This design was run with a modified .lib file in place of the original IHP SG13G2 PDK's. Gate delays, capacitances and power were changed (see the excerpt below), so these are not the results of the original IHP SG13G2. The PDK's .lef, .gds and wire RC files are unchanged.

[src/rtl/intdiv_seqdiv.sv]
// Sequential restoring divider, one quotient bit per cycle.
// Signed/unsigned N-bit quotient and remainder with valid/ready handshakes.
//
// Ports:
//   clk, rst              rising-edge clock, async active-high reset
//   in_valid, in_ready    operand handshake (x dividend, y divisor)
//   out_valid, out_ready  result handshake (z quotient, r remainder)
//   div0                  divisor was zero: z = all ones, r = x
//   ovf                   signed overflow (-2^(N-1) / -1): z = 100..0, r = 0
module intdiv_seqdiv #(
    parameter int N      = 8,
    parameter bit SIGNED = 1'b1
) (
    input  logic         clk,
    input  logic         rst,
    input  logic         in_valid,
    output logic         in_ready,
    input  logic [N-1:0] x,
    input  logic [N-1:0] y,
    output logic         out_valid,
    input  logic         out_ready,
    output logic [N-1:0] z,
    output logic [N-1:0] r,
    output logic         div0,
    output logic         ovf
);

    localparam int CW = (N > 2) ? $clog2(N) : 1;

    localparam logic [CW-1:0] CONE  = CW'(1);
    localparam logic [CW-1:0] CLAST = CW'(N - 1);
    localparam logic [N-1:0]  ONE   = N'(1);
    localparam logic [N-1:0]  ONES  = '1;
    localparam logic [N-1:0]  MINV  = {1'b1, {(N-1){1'b0}}};

    typedef enum logic [1:0] {
        IDLE,
        CALC,
        FIX,
        DONE
    } state_t;

    state_t        state;
    logic [CW-1:0] count;
    logic [N:0]    rem;
    logic [N-1:0]  quo;
    logic [N-1:0]  dvs;
    logic [N-1:0]  xq;
    logic          sgn_q;
    logic          sgn_r;
    logic          d0_q;
    logic          ov_q;

    logic          sx;
    logic          sy;
    logic [N-1:0]  xmag;
    logic [N-1:0]  ymag;
    logic [N:0]    shifted;
    logic [N+1:0]  diff;
    logic [N-1:0]  zfix;
    logic [N-1:0]  rfix;

    // Magnitudes of operands; |-2^(N-1)| fits as an N-bit unsigned value.
    assign sx   = SIGNED && x[N-1];
    assign sy   = SIGNED && y[N-1];
    assign xmag = sx ? (~x + ONE) : x;
    assign ymag = sy ? (~y + ONE) : y;

    // quo holds the not-yet-consumed dividend bits at the top and
    // collects quotient bits at the bottom as they are produced.
    assign shifted = {rem[N-1:0], quo[N-1]};
    assign diff    = {1'b0, shifted} - {2'b00, dvs};

    always_comb begin
        zfix = quo;
        rfix = rem[N-1:0];
        if (SIGNED && sgn_q) zfix = ~quo + ONE;
        if (SIGNED && sgn_r) rfix = ~rem[N-1:0] + ONE;
        if (d0_q) begin
            zfix = ONES;
            rfix = xq;
        end else if (ov_q) begin
            zfix = MINV;
            rfix = '0;
        end
    end

    always_ff @(posedge clk or posedge rst) begin
        if (rst) begin
            state     <= IDLE;
            count     <= '0;
            rem       <= '0;
            quo       <= '0;
            dvs       <= '0;
            xq        <= '0;
            sgn_q     <= 1'b0;
            sgn_r     <= 1'b0;
            d0_q      <= 1'b0;
            ov_q      <= 1'b0;
            in_ready  <= 1'b1;
            out_valid <= 1'b0;
            z         <= '0;
            r         <= '0;
            div0      <= 1'b0;
            ovf       <= 1'b0;
        end else begin
            unique case (state)
                IDLE: begin
                    if (in_valid) begin
                        quo      <= xmag;
                        dvs      <= ymag;
                        xq       <= x;
                        rem      <= '0;
                        sgn_q    <= sx ^ sy;
                        sgn_r    <= sx;
                        d0_q     <= (y == '0);
                        ov_q     <= SIGNED && (x == MINV) && (y == ONES);
                        count    <= CLAST;
                        in_ready <= 1'b0;
                        state    <= CALC;
                    end
                end
                CALC: begin
                    // Borrow out of the trial subtraction means restore.
                    if (diff[N+1]) begin
                        rem <= shifted;
                        quo <= {quo[N-2:0], 1'b0};
                    end else begin
                        rem <= diff[N:0];
                        quo <= {quo[N-2:0], 1'b1};
                    end
                    if (count == '0) begin
                        state <= FIX;
                    end else begin
                        count <= count - CONE;
                    end
                end
                FIX: begin
                    z         <= zfix;
                    r         <= rfix;
                    div0      <= d0_q;
                    ovf       <= ov_q;
                    out_valid <= 1'b1;
                    state     <= DONE;
                end
                DONE: begin
                    if (out_ready) begin
                        out_valid <= 1'b0;
                        in_ready  <= 1'b1;
                        state     <= IDLE;
                    end
                end
                default: state <= IDLE;
            endcase
        end
    end

endmodule

[config.mk]
export PLATFORM = ihp-sg13g2
export DESIGN_NAME = intdiv_seqdiv
export DESIGN_NICKNAME = d
export VERILOG_FILES = /design/src/rtl/intdiv_seqdiv.sv
export SDC_FILE = /design/constraint.sdc
export NUM_CORES = 1
export LEC_CHECK = 0
export ABC_AREA = 1
export BUFFER_PORTS_ARGS = -buffer_cell sg13g2_buf_2
export CORE_ASPECT_RATIO = 0.75
export CORE_MARGIN = 20
export CORE_UTILIZATION = 53
export CTS_BUF_LIST = sg13g2_buf_4 sg13g2_buf_8 sg13g2_buf_16
export CTS_CLUSTER_DIAMETER = 40
export DETAILED_ROUTE_END_ITERATION = 8
export LIB_FILES = /design/modified/sg13g2_stdcell_typ_1p20V_25C.lib
export PLACE_DENSITY_LB_ADDON = 0.25
export SYNTH_ARGS = -nofsm -noshare
export SYNTH_HDL_FRONTEND = slang
export SYNTH_SLANG_ARGS = --single-unit
[constraint.sdc]
create_clock -name clk -period 2.3 [get_ports clk]
set_clock_uncertainty 0.2 [all_clocks]
set_input_delay 0.345 -clock clk [delete_from_list [all_inputs] [get_ports clk]]
set_output_delay 0.345 -clock clk [all_outputs]
set_load 0.02 [all_outputs]
[ihp-sg13g2_excerpts/config.mk]
# Some lines of ihp-sg13g2/config.mk
# A value set with ?= is a default, which the design's own settings replace.
export DONT_USE_CELLS += \
sg13g2_lgcp_1 \
sg13g2_sighold \
sg13g2_slgcp_1 \
sg13g2_dfrbp_2
export MIN_ROUTING_LAYER    ?= Metal2
export MAX_ROUTING_LAYER    ?= Metal5
[ihp-sg13g2_excerpts/tech.lef]
# Some lines of ihp-sg13g2/lef/sg13g2_tech.lef
LAYER Metal1
  TYPE ROUTING ;
  DIRECTION HORIZONTAL ;
  PITCH 0.42 ;
  WIDTH 0.16 ;
END Metal1
LAYER Metal2
  TYPE ROUTING ;
  DIRECTION VERTICAL ;
  PITCH 0.48 ;
  WIDTH 0.20 ;
END Metal2
LAYER Metal3
  TYPE ROUTING ;
  DIRECTION HORIZONTAL ;
  PITCH 0.42 ;
  WIDTH 0.20 ;
END Metal3
LAYER Metal4
  TYPE ROUTING ;
  DIRECTION VERTICAL ;
  PITCH 0.48 ;
  WIDTH 0.20 ;
END Metal4
LAYER Metal5
  TYPE ROUTING ;
  DIRECTION HORIZONTAL ;
  PITCH 0.42 ;
  WIDTH 0.20 ;
END Metal5
# Some lines of ihp-sg13g2/lef/sg13g2_stdcell.lef
SITE CoreSite
  CLASS CORE ;
  SIZE 0.48 BY 3.78 ;
END CoreSite
[ihp-sg13g2_excerpts/setRC.tcl]
# Some lines of ihp-sg13g2/setRC.tcl
# Resistance in kohm and capacitance in pF, per um of wire. Final timing uses extracted values instead.
set_layer_rc -layer Metal2 -resistance 2.53519E-03 -capacitance 1.69121E-04
set_layer_rc -layer Metal3 -resistance 1.54329E-03 -capacitance 1.82832E-04
set_layer_rc -layer Metal4 -resistance 6.31424E-04 -capacitance 1.66454E-04
set_layer_rc -layer Metal5 -resistance 6.84051E-04 -capacitance 8.57431E-05
set_wire_rc -signal -resistance 2.07259E-03 -capacitance 1.73072E-04
set_wire_rc -clock -resistance 2.48603E-03 -capacitance 1.44812E-04
[ihp-sg13g2_excerpts/modified/cells.lib]
/* Modified .lib (not the original IHP SG13G2 values) */
/* Excerpt of the modified library that the flow read. It holds, for a selection of cell families,
   the type with the most instances after synthesis (run 1). Some cells of the worst setup path
   after layout (run 1) are included. Delay tables are given for some arcs of that path, cut to the
   rows and columns near its slews and loads. Of an arc's conditions, only those that set its delay
   on the path are kept. Further tables are examples, with their first few index points only.
   Everything else is left out. */
/* /design/modified/sg13g2_stdcell_typ_1p20V_25C.lib (modified) */
library (sg13g2_stdcell_typ_1p20V_25C) {
  delay_model : table_lookup;
  capacitive_load_unit (1,pf);
  leakage_power_unit : "1pW";
  time_unit : "1ns";
  voltage_unit : "1V";
  nom_voltage : 1.2;
  power_lut_template (POWER_7x7ds1) {
    variable_1 : input_transition_time;
    variable_2 : total_output_net_capacitance;
  }
  lu_table_template (TIMING_DELAY_7x7ds1) {
    variable_1 : input_net_transition;
    variable_2 : total_output_net_capacitance;
  }
  power_lut_template (passive_POWER_7x1ds1) {
    variable_1 : input_transition_time;
  }
  cell (sg13g2_a21o_1) {
    area : 12.7008;
    pin (X) {
      direction : "output";
      function : "((A1*A2)+B1)";
      timing () {
        related_pin : "B1";
        timing_sense : positive_unate;
        timing_type : combinational;
        when : "(A1 * !A2)";
        cell_rise (TIMING_DELAY_7x7ds1) {
          index_1 ("0.0186, 0.0966, 0.174");
          index_2 ("0.001, 0.0234");
          values ( \
            "0.0354389, 0.0798519", \
            "0.0582556, 0.103714", \
            "0.072494, 0.119516" \
          );
        }
      }
    }
    pin (A1) {
      direction : "input";
      capacitance : 0.00301651;
    }
    pin (A2) {
      direction : "input";
      capacitance : 0.00311615;
    }
    pin (B1) {
      direction : "input";
      capacitance : 0.00292111;
    }
  }
  cell (sg13g2_a21oi_1) {
    area : 9.072;
    cell_leakage_power : 235.823;
    pin (Y) {
      direction : "output";
      function : "!((A1*A2)+B1)";
      internal_power () {
        related_pin : "B1";
        rise_power (POWER_7x7ds1) {
          index_1 ("0.0186, 0.0966");
          index_2 ("0.001, 0.0234, 0.039");
          values ( \
            "0.00167563, 0.00200996, 0.00197912", \
            "0.00163122, 0.00182401, 0.00185989" \
          );
        }
      }
    }
    pin (A1) {
      direction : "input";
      capacitance : 0.00334545;
    }
    pin (A2) {
      direction : "input";
      capacitance : 0.00338493;
    }
    pin (B1) {
      direction : "input";
      capacitance : 0.0031949;
    }
  }
  cell (sg13g2_and2_1) {
    area : 9.072;
    cell_leakage_power : 181.645;
    pin (X) {
      direction : "output";
      function : "(A*B)";
      timing () {
        related_pin : "A";
        timing_sense : positive_unate;
        timing_type : combinational;
        cell_rise (TIMING_DELAY_7x7ds1) {
          index_1 ("0.0186, 0.0966, 0.174");
          index_2 ("0.001, 0.0234, 0.039");
          values ( \
            "0.0450823, 0.0918558, 0.121574", \
            "0.0669713, 0.114407, 0.144073", \
            "0.0813355, 0.129333, 0.159153" \
          );
        }
      }
    }
    pin (A) {
      direction : "input";
      capacitance : 0.00300022;
    }
    pin (B) {
      direction : "input";
      capacitance : 0.00299262;
    }
  }
  cell (sg13g2_buf_1) {
    area : 7.2576;
    cell_leakage_power : 215.118;
    pin (X) {
      direction : "output";
      function : "A";
    }
    pin (A) {
      direction : "input";
      capacitance : 0.00226339;
    }
  }
  cell (sg13g2_buf_2) {
    area : 9.072;
    pin (X) {
      direction : "output";
      function : "A";
      timing () {
        related_pin : "A";
        timing_sense : positive_unate;
        timing_type : combinational;
        cell_fall (TIMING_DELAY_7x7ds1) {
          index_1 ("0.0186, 0.0966");
          index_2 ("0.001, 0.0468, 0.078");
          values ( \
            "0.0622687, 0.125019, 0.16086", \
            "0.0992753, 0.163352, 0.199279" \
          );
        }
      }
    }
    pin (A) {
      direction : "input";
      capacitance : 0.00261926;
    }
  }
  cell (sg13g2_dfrbpq_1) {
    area : 48.9888;
    cell_leakage_power : 714.722;
    pin (Q) {
      direction : "output";
      function : "IQ";
      timing () {
        related_pin : "CLK";
        timing_sense : non_unate;
        timing_type : rising_edge;
        cell_rise (TIMING_DELAY_7x7ds1) {
          index_1 ("0.0186, 0.0966, 0.174");
          index_2 ("0.001, 0.0234, 0.039");
          values ( \
            "0.189138, 0.268083, 0.320495", \
            "0.234598, 0.314239, 0.366792", \
            "0.265658, 0.345152, 0.397692" \
          );
        }
      }
    }
    pin (CLK) {
      direction : "input";
      capacitance : 0.00310204;
      internal_power () {
        rise_power (passive_POWER_7x1ds1) {
          index_1 ("0.0186, 0.0966, 0.174");
          values ( \
            "0.0101631, 0.00980766, 0.00983195" \
          );
        }
      }
    }
    pin (D) {
      direction : "input";
      capacitance : 0.00158997;
    }
    pin (RESET_B) {
      direction : "input";
      capacitance : 0.00569706;
    }
    ff (IQ,IQN) {
      clear : "RESET_B'";
      clocked_on : "CLK";
      next_state : "D";
    }
  }
  cell (sg13g2_dlygate4sd3_1) {
    area : 16.3296;
    pin (X) {
      direction : "output";
      function : "A";
      timing () {
        related_pin : "A";
        timing_sense : positive_unate;
        timing_type : combinational;
        cell_fall (TIMING_DELAY_7x7ds1) {
          index_1 ("0.0186, 0.0966, 0.174");
          index_2 ("0.001, 0.0234, 0.039");
          values ( \
            "0.366109, 0.445793, 0.486057", \
            "0.410117, 0.489776, 0.529513", \
            "0.446982, 0.526707, 0.567036" \
          );
        }
      }
    }
    pin (A) {
      direction : "input";
      capacitance : 0.00150175;
    }
  }
  cell (sg13g2_inv_1) {
    area : 5.4432;
    cell_leakage_power : 93.2447;
    pin (Y) {
      direction : "output";
      function : "!(A)";
      timing () {
        related_pin : "A";
        timing_sense : negative_unate;
        timing_type : combinational;
        cell_fall (TIMING_DELAY_7x7ds1) {
          index_1 ("0.0186, 0.0966, 0.174");
          index_2 ("0.001, 0.0234");
          values ( \
            "0.0244571, 0.0887423", \
            "0.0488116, 0.144955", \
            "0.0620004, 0.186831" \
          );
        }
      }
    }
    pin (A) {
      direction : "input";
      capacitance : 0.00389973;
    }
  }
  cell (sg13g2_mux2_1) {
    area : 18.144;
    cell_leakage_power : 517.312;
    pin (X) {
      direction : "output";
      function : "(!S*A0)+(S*A1)";
      timing () {
        related_pin : "A0";
        timing_sense : positive_unate;
        timing_type : combinational;
        cell_rise (TIMING_DELAY_7x7ds1) {
          index_1 ("0.0186, 0.0966");
          index_2 ("0.001, 0.0234, 0.039");
          values ( \
            "0.06221, 0.117818, 0.152772", \
            "0.0901744, 0.146045, 0.181074" \
          );
        }
      }
    }
    pin (A0) {
      direction : "input";
      capacitance : 0.00386496;
    }
    pin (A1) {
      direction : "input";
      capacitance : 0.00400961;
    }
    pin (S) {
      direction : "input";
      capacitance : 0.00701993;
    }
  }
  cell (sg13g2_nand2_1) {
    area : 7.2576;
    cell_leakage_power : 105.619;
    pin (Y) {
      direction : "output";
      function : "!(A*B)";
      internal_power () {
        related_pin : "B";
        rise_power (POWER_7x7ds1) {
          index_1 ("0.0186, 0.0966");
          index_2 ("0.001, 0.0234, 0.039");
          values ( \
            "0.00189897, 0.0020426, 0.00201857", \
            "0.00175046, 0.00191008, 0.00191514" \
          );
        }
      }
    }
    pin (A) {
      direction : "input";
      capacitance : 0.00366513;
    }
    pin (B) {
      direction : "input";
      capacitance : 0.00378221;
    }
  }
  cell (sg13g2_nand3_1) {
    area : 9.072;
    pin (Y) {
      direction : "output";
      function : "!(A*B*C)";
      timing () {
        related_pin : "A";
        timing_sense : negative_unate;
        timing_type : combinational;
        cell_fall (TIMING_DELAY_7x7ds1) {
          index_1 ("0.174, 0.3294, 0.6408");
          index_2 ("0.001, 0.0234");
          values ( \
            "0.0616559, 0.181677", \
            "0.0778651, 0.224069", \
            "0.101411, 0.289216" \
          );
        }
      }
    }
    pin (A) {
      direction : "input";
      capacitance : 0.00365731;
    }
    pin (B) {
      direction : "input";
      capacitance : 0.00382205;
    }
    pin (C) {
      direction : "input";
      capacitance : 0.00378355;
    }
  }
  cell (sg13g2_nor2_1) {
    area : 7.2576;
    cell_leakage_power : 207.309;
    pin (Y) {
      direction : "output";
      function : "!(A+B)";
    }
    pin (A) {
      direction : "input";
      capacitance : 0.00328393;
    }
    pin (B) {
      direction : "input";
      capacitance : 0.00315258;
    }
  }
  cell (sg13g2_nor3_1) {
    area : 9.072;
    pin (Y) {
      direction : "output";
      function : "!(A+B+C)";
      timing () {
        related_pin : "A";
        timing_sense : negative_unate;
        timing_type : combinational;
        cell_rise (TIMING_DELAY_7x7ds1) {
          index_1 ("0.0186, 0.0966");
          index_2 ("0.001, 0.0234");
          values ( \
            "0.0752313, 0.27009", \
            "0.100293, 0.296924" \
          );
        }
      }
      timing () {
        related_pin : "C";
        timing_sense : negative_unate;
        timing_type : combinational;
        cell_rise (TIMING_DELAY_7x7ds1) {
          index_1 ("0.0186, 0.0966, 0.174");
          index_2 ("0.001, 0.0234, 0.039");
          values ( \
            "0.0538706, 0.250785, 0.384667", \
            "0.0783294, 0.279614, 0.414021", \
            "0.0944697, 0.309334, 0.443434" \
          );
        }
      }
    }
    pin (A) {
      direction : "input";
      capacitance : 0.00325186;
    }
    pin (B) {
      direction : "input";
      capacitance : 0.00326404;
    }
    pin (C) {
      direction : "input";
      capacitance : 0.00313066;
    }
  }
  cell (sg13g2_o21ai_1) {
    area : 9.072;
    cell_leakage_power : 331.797;
    pin (Y) {
      direction : "output";
      function : "!((A1+A2)*B1)";
      timing () {
        related_pin : "A1";
        timing_sense : negative_unate;
        timing_type : combinational;
        cell_rise (TIMING_DELAY_7x7ds1) {
          index_1 ("0.0186, 0.0966, 0.174");
          index_2 ("0.001, 0.0234, 0.039");
          values ( \
            "0.0741941, 0.248226, 0.367392", \
            "0.105837, 0.284196, 0.403676", \
            "0.126411, 0.314979, 0.434897" \
          );
        }
      }
    }
    pin (A1) {
      direction : "input";
      capacitance : 0.00418072;
    }
    pin (A2) {
      direction : "input";
      capacitance : 0.00414234;
    }
    pin (B1) {
      direction : "input";
      capacitance : 0.00397994;
    }
  }
  cell (sg13g2_or2_2) {
    area : 10.8864;
    cell_leakage_power : 413.573;
    pin (X) {
      direction : "output";
      function : "(A+B)";
      timing () {
        related_pin : "A";
        timing_sense : positive_unate;
        timing_type : combinational;
        cell_rise (TIMING_DELAY_7x7ds1) {
          index_1 ("0.0186, 0.0966, 0.174");
          index_2 ("0.001, 0.0468");
          values ( \
            "0.0798929, 0.165824", \
            "0.129746, 0.2166", \
            "0.163802, 0.253228" \
          );
        }
      }
    }
    pin (A) {
      direction : "input";
      capacitance : 0.00319292;
    }
    pin (B) {
      direction : "input";
      capacitance : 0.00296872;
    }
  }
  cell (sg13g2_xnor2_1) {
    area : 14.5152;
    cell_leakage_power : 323.313;
    pin (Y) {
      direction : "output";
      function : "!(A^B)";
      timing () {
        related_pin : "A";
        timing_sense : non_unate;
        timing_type : combinational;
        cell_rise (TIMING_DELAY_7x7ds1) {
          index_1 ("0.0186, 0.0966");
          index_2 ("0.001, 0.0234, 0.039");
          values ( \
            "0.0685391, 0.234883, 0.348197", \
            "0.103242, 0.275415, 0.389188" \
          );
        }
      }
    }
    pin (A) {
      direction : "input";
      capacitance : 0.00584666;
    }
    pin (B) {
      direction : "input";
      capacitance : 0.00529184;
    }
  }
}
The following results are with the modified .lib, not the original.
Use of the excerpt's cells after synthesis (run 1)
Cells by type
  dfrbpq_1: number 60, area of all instances 2939.3 um2
  nand2_1: number 59, area of all instances 428.2 um2
  inv_1: number 43, area of all instances 234.1 um2
  a21oi_1: number 38, area of all instances 344.7 um2
  o21ai_1: number 31, area of all instances 281.2 um2
  nand3_1: number 30, area of all instances 272.2 um2
  nor2_1: number 28, area of all instances 203.2 um2
  xnor2_1: number 20, area of all instances 290.3 um2
  a21o_1: number 9, area of all instances 114.3 um2
  buf_1: number 8, area of all instances 58.1 um2
  and2_1: number 4, area of all instances 36.3 um2
  buf_2: number 4, area of all instances 36.3 um2
  nor3_1: number 4, area of all instances 36.3 um2
  mux2_1: number 3, area of all instances 54.4 um2
  or2_2: number 1, area of all instances 10.9 um2
  types not in the excerpt (13): number 51, area of all instances 556.5 um2
  all cells: number 393, area of all instances 5896.3 um2

Slew, load and delay along the final worst setup path (run 1)
Extracted parasitics: loads include the wires, and delays are computed at the effective capacitance, not at the whole load.
Start of the path
  path kind: input to register
  arrival at the input port: 0.3450 ns
Arcs
  dlygate4sd3_1: timing arc A->X, edges fall->fall, input wire delay 0.0001 ns, input transition 0.0002 ns, load 0.0052 pF, arc delay 0.3707 ns
  buf_2: timing arc A->X, edges fall->fall, input wire delay 0.0001 ns, input transition 0.0438 ns, load 0.0172 pF, arc delay 0.0965 ns
  nor3_1: timing arc A->Y, edges fall->rise, input wire delay 0.0001 ns, input transition 0.0395 ns, load 0.0150 pF, arc delay 0.2043 ns
  nand3_1: timing arc A->Y, edges rise->fall, input wire delay 0.0002 ns, input transition 0.2138 ns, load 0.0084 pF, arc delay 0.1077 ns
  nor2_1: timing arc B->Y, edges fall->rise, input wire delay 0.0001 ns, input transition 0.0852 ns, load 0.0048 pF, arc delay 0.0774 ns
  inv_1: timing arc A->Y, edges rise->fall, input wire delay 0.0000 ns, input transition 0.0663 ns, load 0.0088 pF, arc delay 0.0684 ns
  nor3_1: timing arc C->Y, edges fall->rise, input wire delay 0.0001 ns, input transition 0.0503 ns, load 0.0066 pF, arc delay 0.1130 ns
  inv_1: timing arc A->Y, edges rise->fall, input wire delay 0.0001 ns, input transition 0.1177 ns, load 0.0096 pF, arc delay 0.0924 ns
  nor4_1: timing arc D->Y, edges fall->rise, input wire delay 0.0001 ns, input transition 0.0654 ns, load 0.0027 pF, arc delay 0.1044 ns
  dlygate4sd3_1: timing arc A->X, edges rise->rise, input wire delay 0.0000 ns, input transition 0.1108 ns, load 0.0058 pF, arc delay 0.4159 ns
  a21o_1: timing arc B1->X, edges rise->rise, input wire delay 0.0000 ns, input transition 0.0451 ns, load 0.0025 pF, arc delay 0.0463 ns
End of the path
  arrival time: 2.0430 ns
  required time: 2.4245 ns
  slack: 0.3815 ns

The following results are with the modified .lib, not the original.
==> impl.org, run 1 <==
** Layout
- 0 antenna diodes ended up in the layout.
- Highest-count cells in the layout ignoring fill and taps :: dfrbpq_1 (60), nand2_1 (59), inv_1 (43)
- For this run, the post-layout net count is about 500.
- Storage element area :: 2940 sq um
- Of the cells placed in the final design, the portion with a size suffix greater than 1 is 0.169.
- Excluding fillers, the count of instances in the completed layout stands at between 400 and 500.
- The library cell used most frequently in the layout, excluding fill and tap cells, is dfrbpq_1.
- Counting the fill cells in the layout gives 471.
- Post-layout utilization of the core :: 0.708
- Area growth, synth to finish :: 26.8%
- In the final layout, the multi-input gates occupy approximately 2600 sq um.

** Setup path
- Together, buffers and inverters on the worst path number 5.
- Critical path's largest stage delay :: around 0.42 ns
- Type of element capturing the critical path :: flip-flop
- In this run the worst path has a maximum fanout of 3.
- Walking the worst path, the cells encountered are dlygate4sd3_1, buf_2, nor3_1, nand3_1, nor2_1, inv_1, nor3_1, inv_1, nor4_1, dlygate4sd3_1, a21o_1.
- STA puts the critical path data arrival time at a little over 2 ns.
- The worst setup path is of the in2reg kind.
- Among cell families on the critical path, the largest total delay comes from buffers and inverters.
- STA puts the critical path data required time at ~2.4 ns.
- Kind of start point of the critical path :: input pin
- Cell with the largest stage delay on the worst path :: dlygate4sd3_1

** Logic synthesis
- Synth Register Bits :: 60
- Top-area cell type share of the netlist area :: 0.499
- The synthesized netlist contains 28 unique library cells.
- Cell type with the highest aggregate area in the netlist :: dfrbpq_1
- Gate count after technology mapping :: between 300 and 400
- Sorting the synthesized cells by area gives the leading types as dfrbpq_1 (50%), nand2_1 (7.3%), a21oi_1 (5.8%).
- The synthesized netlist occupies a cell area of 5900 sq um.
- Warnings from Yosys :: 1
- Dividing the synthesized area by the synthesized cell count gives approximately 15 sq um.
- Net Count, Synth :: approximately 410
- Portion of the post-synthesis area used by sequential elements :: 0.499

** CTS
- In this run the clock root is driven by a buf_4.
- Number of hold-repair buffers added at the cts stage :: 21
- CTS HTree Levels :: 4
- After clock tree synthesis, the clock-pin slew on the worst setup and hold paths is 0.03 ns.
- Once the clock tree was built, the resizer swapped 0 gates to a different size.
- CTS sink cnt :: 60
- TritonCTS created 17 clock buffers.
- In this run the post-CTS setup repair buffer count came out at 0.
- Clock Latency Late Sink :: 0.46 ns
- TritonCTS built the clock tree.
- Counting along the longest clock path gives a buffer depth of 2.

** STA
- The final-report max-slew violation count is 0.
- Max_slew headroom :: 0.868
- Dividing the final minimum period by the clock period gives 0.834.
- Slew @ Worst Pin :: about 0.33 ns
- The worst path in the final design needs a cycle of about 1.9 ns, including I/O delays and setup.
- Final hold violations :: 0
- Max Freq :: ~520 MHz
- RSZ-0062 raised after global routing :: false
- Sum of negative setup slack :: 0 ns
- The max-fanout violation count is 1.
- Setup violations remaining at the end of the flow were counted as 0.

** GRT
- Maximum number of pins on one net before global-route repair :: 17
- Global routing finished with a remaining overflow of 0.
- Across every metal layer, demand over resource in global routing totals 0.0793.
- The initial antenna violation count was 0.
- The first global-routing pass estimated ~19000 microns of wire.
- The via count of the first global-routing pass was about 3000.

** Floorplanning
- After floorplanning, the core was sized to cover 10600 sq um.
- The floorplan step set the die height to roughly 130 microns.
- For this configuration, the core starts out at a cell density of 0.559.
- Die area :: around 21000 sq um
- The flow inserted 0 tap cells.
- Die outline width :: roughly 160 microns
- I/O pin count :: 40
- The floorplan has 23 rows.

** Detailed routing
- The routed layout has between 2000 and 3000 vias.
- Summed over all layers, the routed wires come to between 10000 and 15000 microns.
- Count of antenna-violating nets left after detailed routing :: 0
- Pre-Repair DR Iteration Count :: 4
- DRC violation count after routing :: 0
- After detailed routing, the average wire length per cell comes to 24.9 microns.
- In the routed layout, each cell is associated on average with a via count of 6.02.
- The detailed router finished its first iteration with between 150 and 200 violations.

** Pwr
- Power density over the cells :: between 600 and 700 nW/um^2
- P_leak :: between 0.3 and 0.4 uW
- Across the VDD grid, the largest voltage drop is 12.0 mV.
- Total power after layout :: 4840 uW

** Status
- The checks that failed: fanout limit.
- Status :: finished, violations left

** Placement
- Placed Instances :: between 400 and 500
- Number of buffers added on ports :: 39
- Routability-driven placement finished with a final weighted congestion of approximately 0.53.
- Detailed placement finished with a half-perimeter wire length of a little under 9000 microns.

** Job
- Across the run, the number of max-cap violations was 0.

** Min path
- Worst min-delay path category :: in2reg
state kept, by name (all words and copies together) (netlist names):
name / cells
r: 8
dvs: 8
state: 2
ovf: 1
div0: 1
sgn_q: 1
out_valid: 1
count: 3
in_ready: 1
xq: 8
quo: 8
d0_q: 1
rem: 8
ov_q: 1
z: 8
worst paths after layout:
kind                            slack (ns)                  start  cells after the start                     to
worst max-delay path                  0.38                   x[0]                     11       ov_q$_DFFE_PP0P_
worst min-delay path                  0.05                   y[6]                      5     dvs[6]$_DFFE_PP0P_
worst max register to register        0.50   state[0]$_DFFE_PP0P_                      7       ov_q$_DFFE_PP0P_
worst min register to register        0.12  out_valid$_DFFE_PP0P_                      1  out_valid$_DFFE_PP0P_
max in group asynchronous             1.29                    rst                      4       z[1]$_DFFE_PP0P_
min in group asynchronous             0.09                    rst                      2     dvs[7]$_DFFE_PP0P_
Yosys cell counts (all sizes together):
cell and instances:
nor2 31, buf 12, nor4 1, nand2b 10, mux2 3, inv 48
o21ai 31, or2 2, a21o 9, nand3 30, xor2 3, and2 4
dfrbpq 60, nand3b 3, nor3 4, a21oi 40, xnor2 20, a22oi 14
nand4 2, nand2 66
layer usage:
layer   vias to the layer above  global-route usage  wire [microns]
Metal4                        4             0.00128             359
Metal5                        -                   0              14
Metal1                     1536                   -               -
Metal3                       72               0.144            5850
Metal2                     1316               0.175            5880
layout make-up:
type,instances,share of cell area
Timing Repair Buffer,84,0.117
Clock buffer,21,0.107
Sequential cell,60,0.393
Multi-Input combinational cell,273,0.345
Inverter,48,0.0376
metrics by stage:
stage	hold WS, ns	setup slack (ns)	area (sq um)
3_5_place_dp	0.113	0.706	6340
2_1_floorplan	0.0970	0.0144	5900
3_3_place_gp	0.108	0.741	6340
6_report	0.0465	0.381	7480
4_1_cts	0.0407	0.409	7480
5_1_grt	0.0801	0.324	7480
cells by family (layout without fill, tap and decap cells):
group,after synthesis,in the layout,share of synthesized area
and+or+nand+nor,153,153,0.216
buffers and inverters,60,153,0.0637
xor gates and xnor gates,23,23,0.0566
AOI/OAI and AO/OA,94,94,0.156
DFF,60,60,0.499
muxes,3,3,0.00923
report_power, final:
| part | switching (uW) | total (uW) | internal [uW] |
|---|---|---|---|
| combinational | 1000 | 1490 | 487 |
| sequential | 254 | 2130 | 1880 |
| clock | 403 | 1220 | 820 |
| total | 1660 | 4840 | 3180 |
worst register-to-register path, delay by kind of cell, from the launching register on:
kind            cells  stage delay, ns
buf+inv             3            0.77
flops               1            0.27
compound gates      1            0.05
simple gates        3            0.38
Power figures use the tool's default switching activity.
==> run 2: changes to the inputs <==
Clock period 2.3 ns to 1.7 ns, I/O delays scaled along.
The following results are with the modified .lib, not the original.
==> run 2 against run 1 <==
The run still ends with fanout limit unresolved. Sequential share of layout area fell by 0.51 points. Flip-flop and latch count did not move. Global-route usage fell by 0.18 points. Total power rose by 35%. Worst hold slack improved by 0.074 ns. Clock power rose by 35%. Combinational power rose by 36%. Design area rose by 1.4%. Worst setup slack got worse by 0.31 ns. Count of clock-buffer cells in the layout did not move. Die area did not move. Critical path type is now reg2reg. Largest cell class unchanged.
==> impl.org, run 2 (synthesis results as in run 1) <==
** Job
- Max-capacitance violation count :: 0 (unchanged)

** Layout
- Area growth, synth to finish :: 28.6%
- Number of fill cells in the layout :: 477 (+1.3%)
- Diodes inserted :: 0 (unchanged)
- Most common library cell in the layout ignoring fill and taps :: dfrbpq_1
- Leaving out fill and tap cells, the most frequent cells in the layout are dfrbpq_1 (59), nand2_1 (58), buf_2 (45).
- The post-layout net count came to 512 (+1.6%).
- Fraction of layout cells with a size suffix above 1 :: 0.180 (+0.0114)

** STA
- The worst slack on hold paths is 0.120 ns (+0.0739 ns).
- Setup repair after global routing left no endpoint under its margin.
- Final cycle utilization of the critical path :: 0.959
- The worst relative slew slack is 0.865 (-0.00314).
- The actual transition at the worst max-transition pin is 0.338 ns (+0.00788 ns).
- The final-report max-slew violation count was 0 (unchanged).
- Static timing analysis puts the maximum clock frequency at a little over 600 MHz.
- After layout, the minimum clock period comes to approximately 1.6 ns.
- The aggregate negative setup slack is 0 ns (unchanged).
- Final number of setup-violating endpoints :: 0 (unchanged)
- Max-fanout violation count :: 1 (unchanged)
- The number of hold-slack violations in the final timing report is 0 (unchanged).

** Setup path
- STA classifies the critical path startpoint as a flip-flop.
- Critical-path maximum fanout :: 8 (+5)
- The length in cells of the worst reg-to-reg path was 7 (unchanged).
- Type of element capturing the critical path :: flip-flop
- The data arrival time of the critical path is 1.76 ns (-0.28 ns).
- Crit Path Category :: reg2reg
- In this run the critical register-to-register path is launched from state[0]$_DFFE_PP0P_.
- In this run the critical register-to-register path is captured at dvs[7]$_DFFE_PP0P_.
- The required time reported for the critical path endpoint was 1.83 ns (-0.59 ns).
- Slack of the worst reg-to-reg path :: 0.07 ns (-0.43 ns)

** GRT
- Maximum number of pins on one net before global-route repair :: 17 (unchanged)
- Total overflow reported by the global router :: 0 (unchanged)
- Initial antenna violation count :: 0 (unchanged)
- The global routing usage summed across all routing layers was 0.0775 (-0.00182).
- Global-route wire length before repair :: 18600 microns (-2.9%)
- Via count of the first global-routing pass :: 2980 (-0.86%)

** Detailed routing
- The via count is 2935 (+0.24%).
- The via-per-instance ratio was 5.94 (-1.4%).
- The total wire length after detailed routing was 11700 microns (-3.4%).
- The number of design-rule violations left by the first detailed-router iteration came to 173 (-8.5%).
- The remaining number of nets flagged by the antenna check after routing was 0 (unchanged).
- The final routed DRC violation total was 0 (unchanged).
- The count of TritonRoute iterations in the first routing pass was 4 (unchanged).
- Wire length per cell after detailed routing :: 23.7 microns (-5.0%)

** Pwr
- The total power is 6540 uW (+35%).
- P_leak :: 0.386 uW (-2.5%)
- The maximum ir drop on the vdd rail was 9.32 mV (-22%).
- Power density over the cells :: 863 nW/um^2 (+33%)

** CTS
- TritonCTS built the clock tree.
- Setup Buffers After CTS :: 0 (unchanged)
- The clock latency reported for the late side of the worst-skew pair is 0.47 ns (about the same).
- Worst-case clock buffer depth :: 2 (unchanged)
- CTS Buf Count :: 17 (unchanged)
- The number of levels in the clock H-tree was 4 (unchanged).
- Clock edge transition at the registers on the reported setup and hold paths :: 0.04 ns (about the same)
- The tree is rooted in a buf_4.
- CTS sink cnt :: 60 (unchanged)

** Min path
- The instance count along the most critical hold path came to 1 (-4).
- Hold Crit Endpoint :: div0$_DFFE_PP0P_
- Worst min-delay path startpoint :: div0$_DFFE_PP0P_
- The tightest min-delay check is of the reg2reg type.

** Floorplanning
- The initial cell density of the core came to 0.559 (unchanged).
- The boundary pin count was 40 (unchanged).
- The standard-cell row count is 23 (unchanged).
- Die outline width :: 162 microns (unchanged)
- Die area :: 21300 sq um (unchanged)
- The placeable core region is 10600 sq um (unchanged).
- The number of tap cells added at floorplan came to 0 (unchanged).
- Vert. Die Dim :: 131 microns (unchanged)

** Placement
- The count of buffers inserted at the top-level ports was 39 (unchanged).
- The final weighted congestion in routability-driven placement is 0.528 (-0.34%).
- Dpl hpwl :: 8630 microns (-2.5%)

** Status
- The flow ran to the end, but the final reports show violations.
- The checks that failed: fanout limit.
run 2: cell types whose count changed in the layout (fill, tap and decap cells not counted), sizes merged:
cell,delta
dlygate4sd3,+3
buf,+5
run 2: metal layers:
layer   global-route usage  wire length, microns
Metal2               0.177                  5770
Metal3               0.136                  5660
Metal4            0.000854                   222
Metal5                   0                    33
run 2: layout make-up:
type / instances / area [sq um] / share of cell area
Sequential cell: 60 / 2940 / 0.388
Multi-Input combinational cell: 273 / 2590 / 0.341
Timing Repair Buffer: 92 / 967 / 0.128
Clock buffer: 21 / 798 / 0.105
Inverter: 48 / 288 / 0.0381
run 2: critical path: stages, from the launching register on:
cell	delay, ns
dfrbpq_1	0.27
nor2_1	0.14
nand2_2	0.10
buf_2	0.13
buf_2	0.14
nand2_1	0.05
o21ai_1	0.06
dlygate4sd3_1	0.40
run 2: power by group:
part	internal [uW]	switching, uW
clock	1110	541
combinational	685	1330
sequential	2540	335
run 2: worst max-delay path by stage:
stage	from	endpoint	slack, ns	depth (start not counted)
2_1_floorplan	rst	count[0]$_DFFE_PP0P_	0.24	1
3_3_place_gp	rem[0]$_DFFE_PP0P_	rem[5]$_DFFE_PP0P_	0.19	14
3_5_place_dp	rem[0]$_DFFE_PP0P_	quo[0]$_DFFE_PP0P_	0.16	14
4_1_cts	state[0]$_DFFE_PP0P_	dvs[7]$_DFFE_PP0P_	0.03	6
5_1_grt	state[0]$_DFFE_PP0P_	dvs[7]$_DFFE_PP0P_	0.02	7
6_report	state[0]$_DFFE_PP0P_	dvs[7]$_DFFE_PP0P_	0.07	7
run 2: metrics by stage:
step           area (sq um)  utilization  cells  setup WS, ns
2_1_floorplan          5900            -    393         0.244
4_1_cts                7570        0.717    494        0.0266
3_5_place_dp           6380        0.604    449         0.157
3_3_place_gp           6380        0.604    449         0.187
5_1_grt                7580        0.718    494        0.0184
6_report               7580        0.718    494        0.0695
run 2: repair_timing:
action                                  CTS  global route
hold buffers                             24             0
gates resized for setup                   0             6
endpoints found under the setup margin    0             5
endpoints found under the hold margin    37             0
==> run 3: changes to the inputs <==
Settings changed: REMOVE_ABC_BUFFERS set to 1.
The following results are with the modified .lib, not the original.
==> run 3 against run 2 <==
The flow still finishes with violations (fanout limit). Worst hold slack gained 0.0063 ns. Total power rose by 0.70%. Sequential power is essentially flat. Count of clock-buffer cells in the layout unchanged. First-iteration DRC count decreased by 4.6%. Utilization rose by 0.82 points. Die area unchanged. Global-route usage grew 0.17 points. Critical endpoint is now d0_q$_DFFE_PP0P_. Largest power group unchanged.
==> impl.org, run 3 (synthesis results as in run 1) <==
** Status
- Status :: finished, violations left
- The checks that failed: fanout limit.

** Setup path
- Cell with the largest stage delay on the worst path :: dlygate4sd3_1
- Required time of the worst setup path :: 1.82 ns (about the same)
- Counting stages on the worst path, the most repeated cell is dlygate4sd3_1.
- STA classifies the critical path endpoint as a flip-flop.
- The worst setup path is launched from an input pin.
- Crit Path Category :: in2reg
- Largest delay contributor family on the critical path :: buffers and inverters
- Critical-path maximum fanout :: 4 (-4)
- The largest incremental delay on the critical path came to 0.41 ns (about the same).
- Arrival time of the worst setup path :: 1.75 ns (about the same)
- Chain of cells forming the critical path :: dlygate4sd3_1, buf_2, nor3_1, nand3b_1, nor2_1, nand3_1, o21ai_1, dlygate4sd3_1
- Bufs and invs on worst path :: 3 (unchanged)

** GRT
- Total overflow reported by the global router :: 0 (unchanged)
- The global routing usage summed across all routing layers is 0.0791 (+0.00168).
- Global-route wire length before repair :: 19000 microns (+2.5%)
- The initial antenna violation count was 0 (unchanged).
- The via count of the first global-routing pass was 3025 (+1.5%).
- The pin count of the biggest net entering global routing was 17 (unchanged).

** Detailed routing
- Wire length on Metal4 :: 457 microns (+110%)
- The count of TritonRoute iterations in the first routing pass is 4 (unchanged).
- The via count came to 2974 (+1.3%).
- Post-Route WL :: 11900 microns (+1.7%)
- The total Metal3 wirelength after detailed routing was 5470 microns (-3.5%).
- The final routed DRC violation total came to 0 (unchanged).
- The via-per-instance ratio is 6.00 (+0.92%).
- The remaining number of nets flagged by the antenna check after routing came to 0 (unchanged).
- The sum of routed wire segments on Metal2 came to 5920 microns (+2.5%).
- The number of design-rule violations left by the first detailed-router iteration is 165 (-4.6%).
- The routed wirelength normalized by instance count is 24.0 microns (+1.3%).
- Highest metal layer used by the detailed router :: Metal5

** Layout
- The library cell used most frequently in the layout, excluding fill and tap cells, is dfrbpq_1.
- Diodes inserted :: 0 (unchanged)
- Fraction of layout cells with a size suffix above 1 :: 0.183 (+0.00331)
- The finished layout cell area was 7670 sq um (+1.1%).
- The end-of-flow core utilization was 0.726 (+0.00825).
- The post-layout net count was 514 (+0.39%).
- The area growth from synthesis to layout is 30.0%.
- Highest-count cells in the layout ignoring fill and taps :: dfrbpq_1 (59), nand2_1 (58), buf_2 (43)
- The number of filler instances in the final layout is 466 (-2.3%).

** STA
- Hold slack :: 0.127 ns (+0.00626 ns)
- The actual transition at the worst max-transition pin was 0.335 ns (-0.00329 ns).
- Max-fanout violation count :: 1 (unchanged)
- The period utilization was 0.963 (+0.00336).
- RSZ-0062 raised after global routing :: false
- The number of hold-slack violations in the final timing report was 0 (unchanged).
- The maximum clock frequency came to 611 MHz (-0.35%).
- Sum of negative setup slack :: 0 ns (unchanged)
- Max_slew headroom :: 0.867 (+0.00131)
- The minimum clock period is 1.64 ns (+0.00571 ns).
- Final number of setup-violating endpoints :: 0 (unchanged)
- Final max-slew violation count :: 0 (unchanged)

** Pwr
- Maximum resistive drop on vdd :: 12.1 mV (+30%)
- Sequential share of power :: 0.434 (-0.005)
- Net Sw Frac :: 0.340 (+0.00252)
- The clock network power share came to 0.250 (-0.003).
- Power density over the cells :: 859 nW/um^2 (-0.44%)
- The leakage power is 0.387 uW (+0.29%).
- The internal power summed over all cells is 4350 uW (+0.32%).
- The power dissipated by switching net loads is 2240 uW (+1.5%).
- The combinational power share came to 0.316 (+0.008).

** Floorplanning
- The initial cell density of the core is 0.559 (unchanged).
- Std-Cell Rows :: 23 (unchanged)
- I/O pin count :: 40 (unchanged)
- Die outline width :: 162 microns (unchanged)
- The height of the die is 131 microns (unchanged).
- Placeable core area :: 10600 sq um (unchanged)
- Tapcell Cnt :: 0 (unchanged)
- Die area :: 21300 sq um (unchanged)

** CTS
- The maximum buffer depth of the clock tree was 2 (unchanged).
- The clock latency reported for the late side of the worst-skew pair came to 0.46 ns (about the same).
- CTS HTree Levels :: 4 (unchanged)
- The root buffer cell chosen for the clock tree is buf_4.
- Setup Buffers After CTS :: 0 (unchanged)
- TritonCTS built the clock tree.
- CTS sink cnt :: 60 (unchanged)
- CTS Buf Count :: 17 (unchanged)
- Clock edge transition at the registers on the reported setup and hold paths :: 0.04 ns (about the same)

** Placement
- The estimated wirelength of the detail-placed design came to 8850 microns (+2.6%).
- The count of buffers inserted at the top-level ports is 39 (unchanged).
- The placement-stage cell area came to 6470 sq um (+1.5%).
- The final weighted congestion in routability-driven placement was 0.508 (-3.7%).

** Min path
- The tightest min-delay check is of the reg2reg type.

** Job
- The total of max-cap violations is 0 (unchanged).
-- run 3: per-stage QoR --
step | instances | setup WS [ns] | power (uW)
floorplan | 381 | -0.496 | 4240
global placement | 451 | 0.198 | 4820
detailed placement | 451 | 0.128 | 4880
CTS | 496 | 0.0143 | 6600
global route | 496 | 0.00498 | 6960
finish | 496 | 0.0637 | 6590
-- run 3: timing repair --
item                                    in CTS  in global routing
hold buffers                                24                  0
gates resized for setup                      0                  3
endpoints found under the setup margin       0                  3
hold endpoints to repair                    36                  0
-- run 3: layout make-up --
| class | count | area (sq um) | share of cell area |
|---|---|---|---|
| flip-flops and latches | 60 | 2940 | 0.384 |
| multi-input cells | 273 | 2590 | 0.337 |
| repair buffers | 94 | 1060 | 0.138 |
| clock buffers | 21 | 798 | 0.104 |
| inverters | 48 | 283 | 0.0369 |
-- run 3: tightest hold or removal path, delay by kind of cell, from the launching register on --
kind	cells	cell delay, ns
and+or+nand+nor	2	0.07
DFF	1	0.22
-- run 3: worst paths after layout --
| path | startpoint | endpoint | slack (ns) | cells past startpoint |
|---|---|---|---|---|
| worst max-delay path | y[1] | d0_q$_DFFE_PP0P_ | 0.06 | 8 |
| worst min-delay path | xq[0]$_DFFE_PP0P_ | r[0]$_DFFE_PP0P_ | 0.13 | 2 |
| worst max register to register | state[0]$_DFFE_PP0P_ | d0_q$_DFFE_PP0P_ | 0.08 | 6 |
| worst min register to register | xq[0]$_DFFE_PP0P_ | r[0]$_DFFE_PP0P_ | 0.13 | 2 |
| max in group asynchronous | rst | z[5]$_DFFE_PP0P_ | 0.59 | 4 |
| min in group asynchronous | rst | count[0]$_DFFE_PP0P_ | 0.39 | 3 |
-- run 3: power groups by stage --
stage	registers [uW]	logic (uW)	clock network, uW
5_1_grt	2910	2330	1720
2_1_floorplan	2920	1320	0
4_1_cts	2860	2070	1670
6_report	2860	2080	1650
3_3_place_gp	2860	1960	0
3_5_place_dp	2870	2010	0
-- run 3: routing by layer --
metal / up-vias / GRT usage
Metal1: 1555 / -
Metal4: 2 / 0
Metal2: 1324 / 0.191
Metal5: - / 0.00133
Metal3: 93 / 0.131
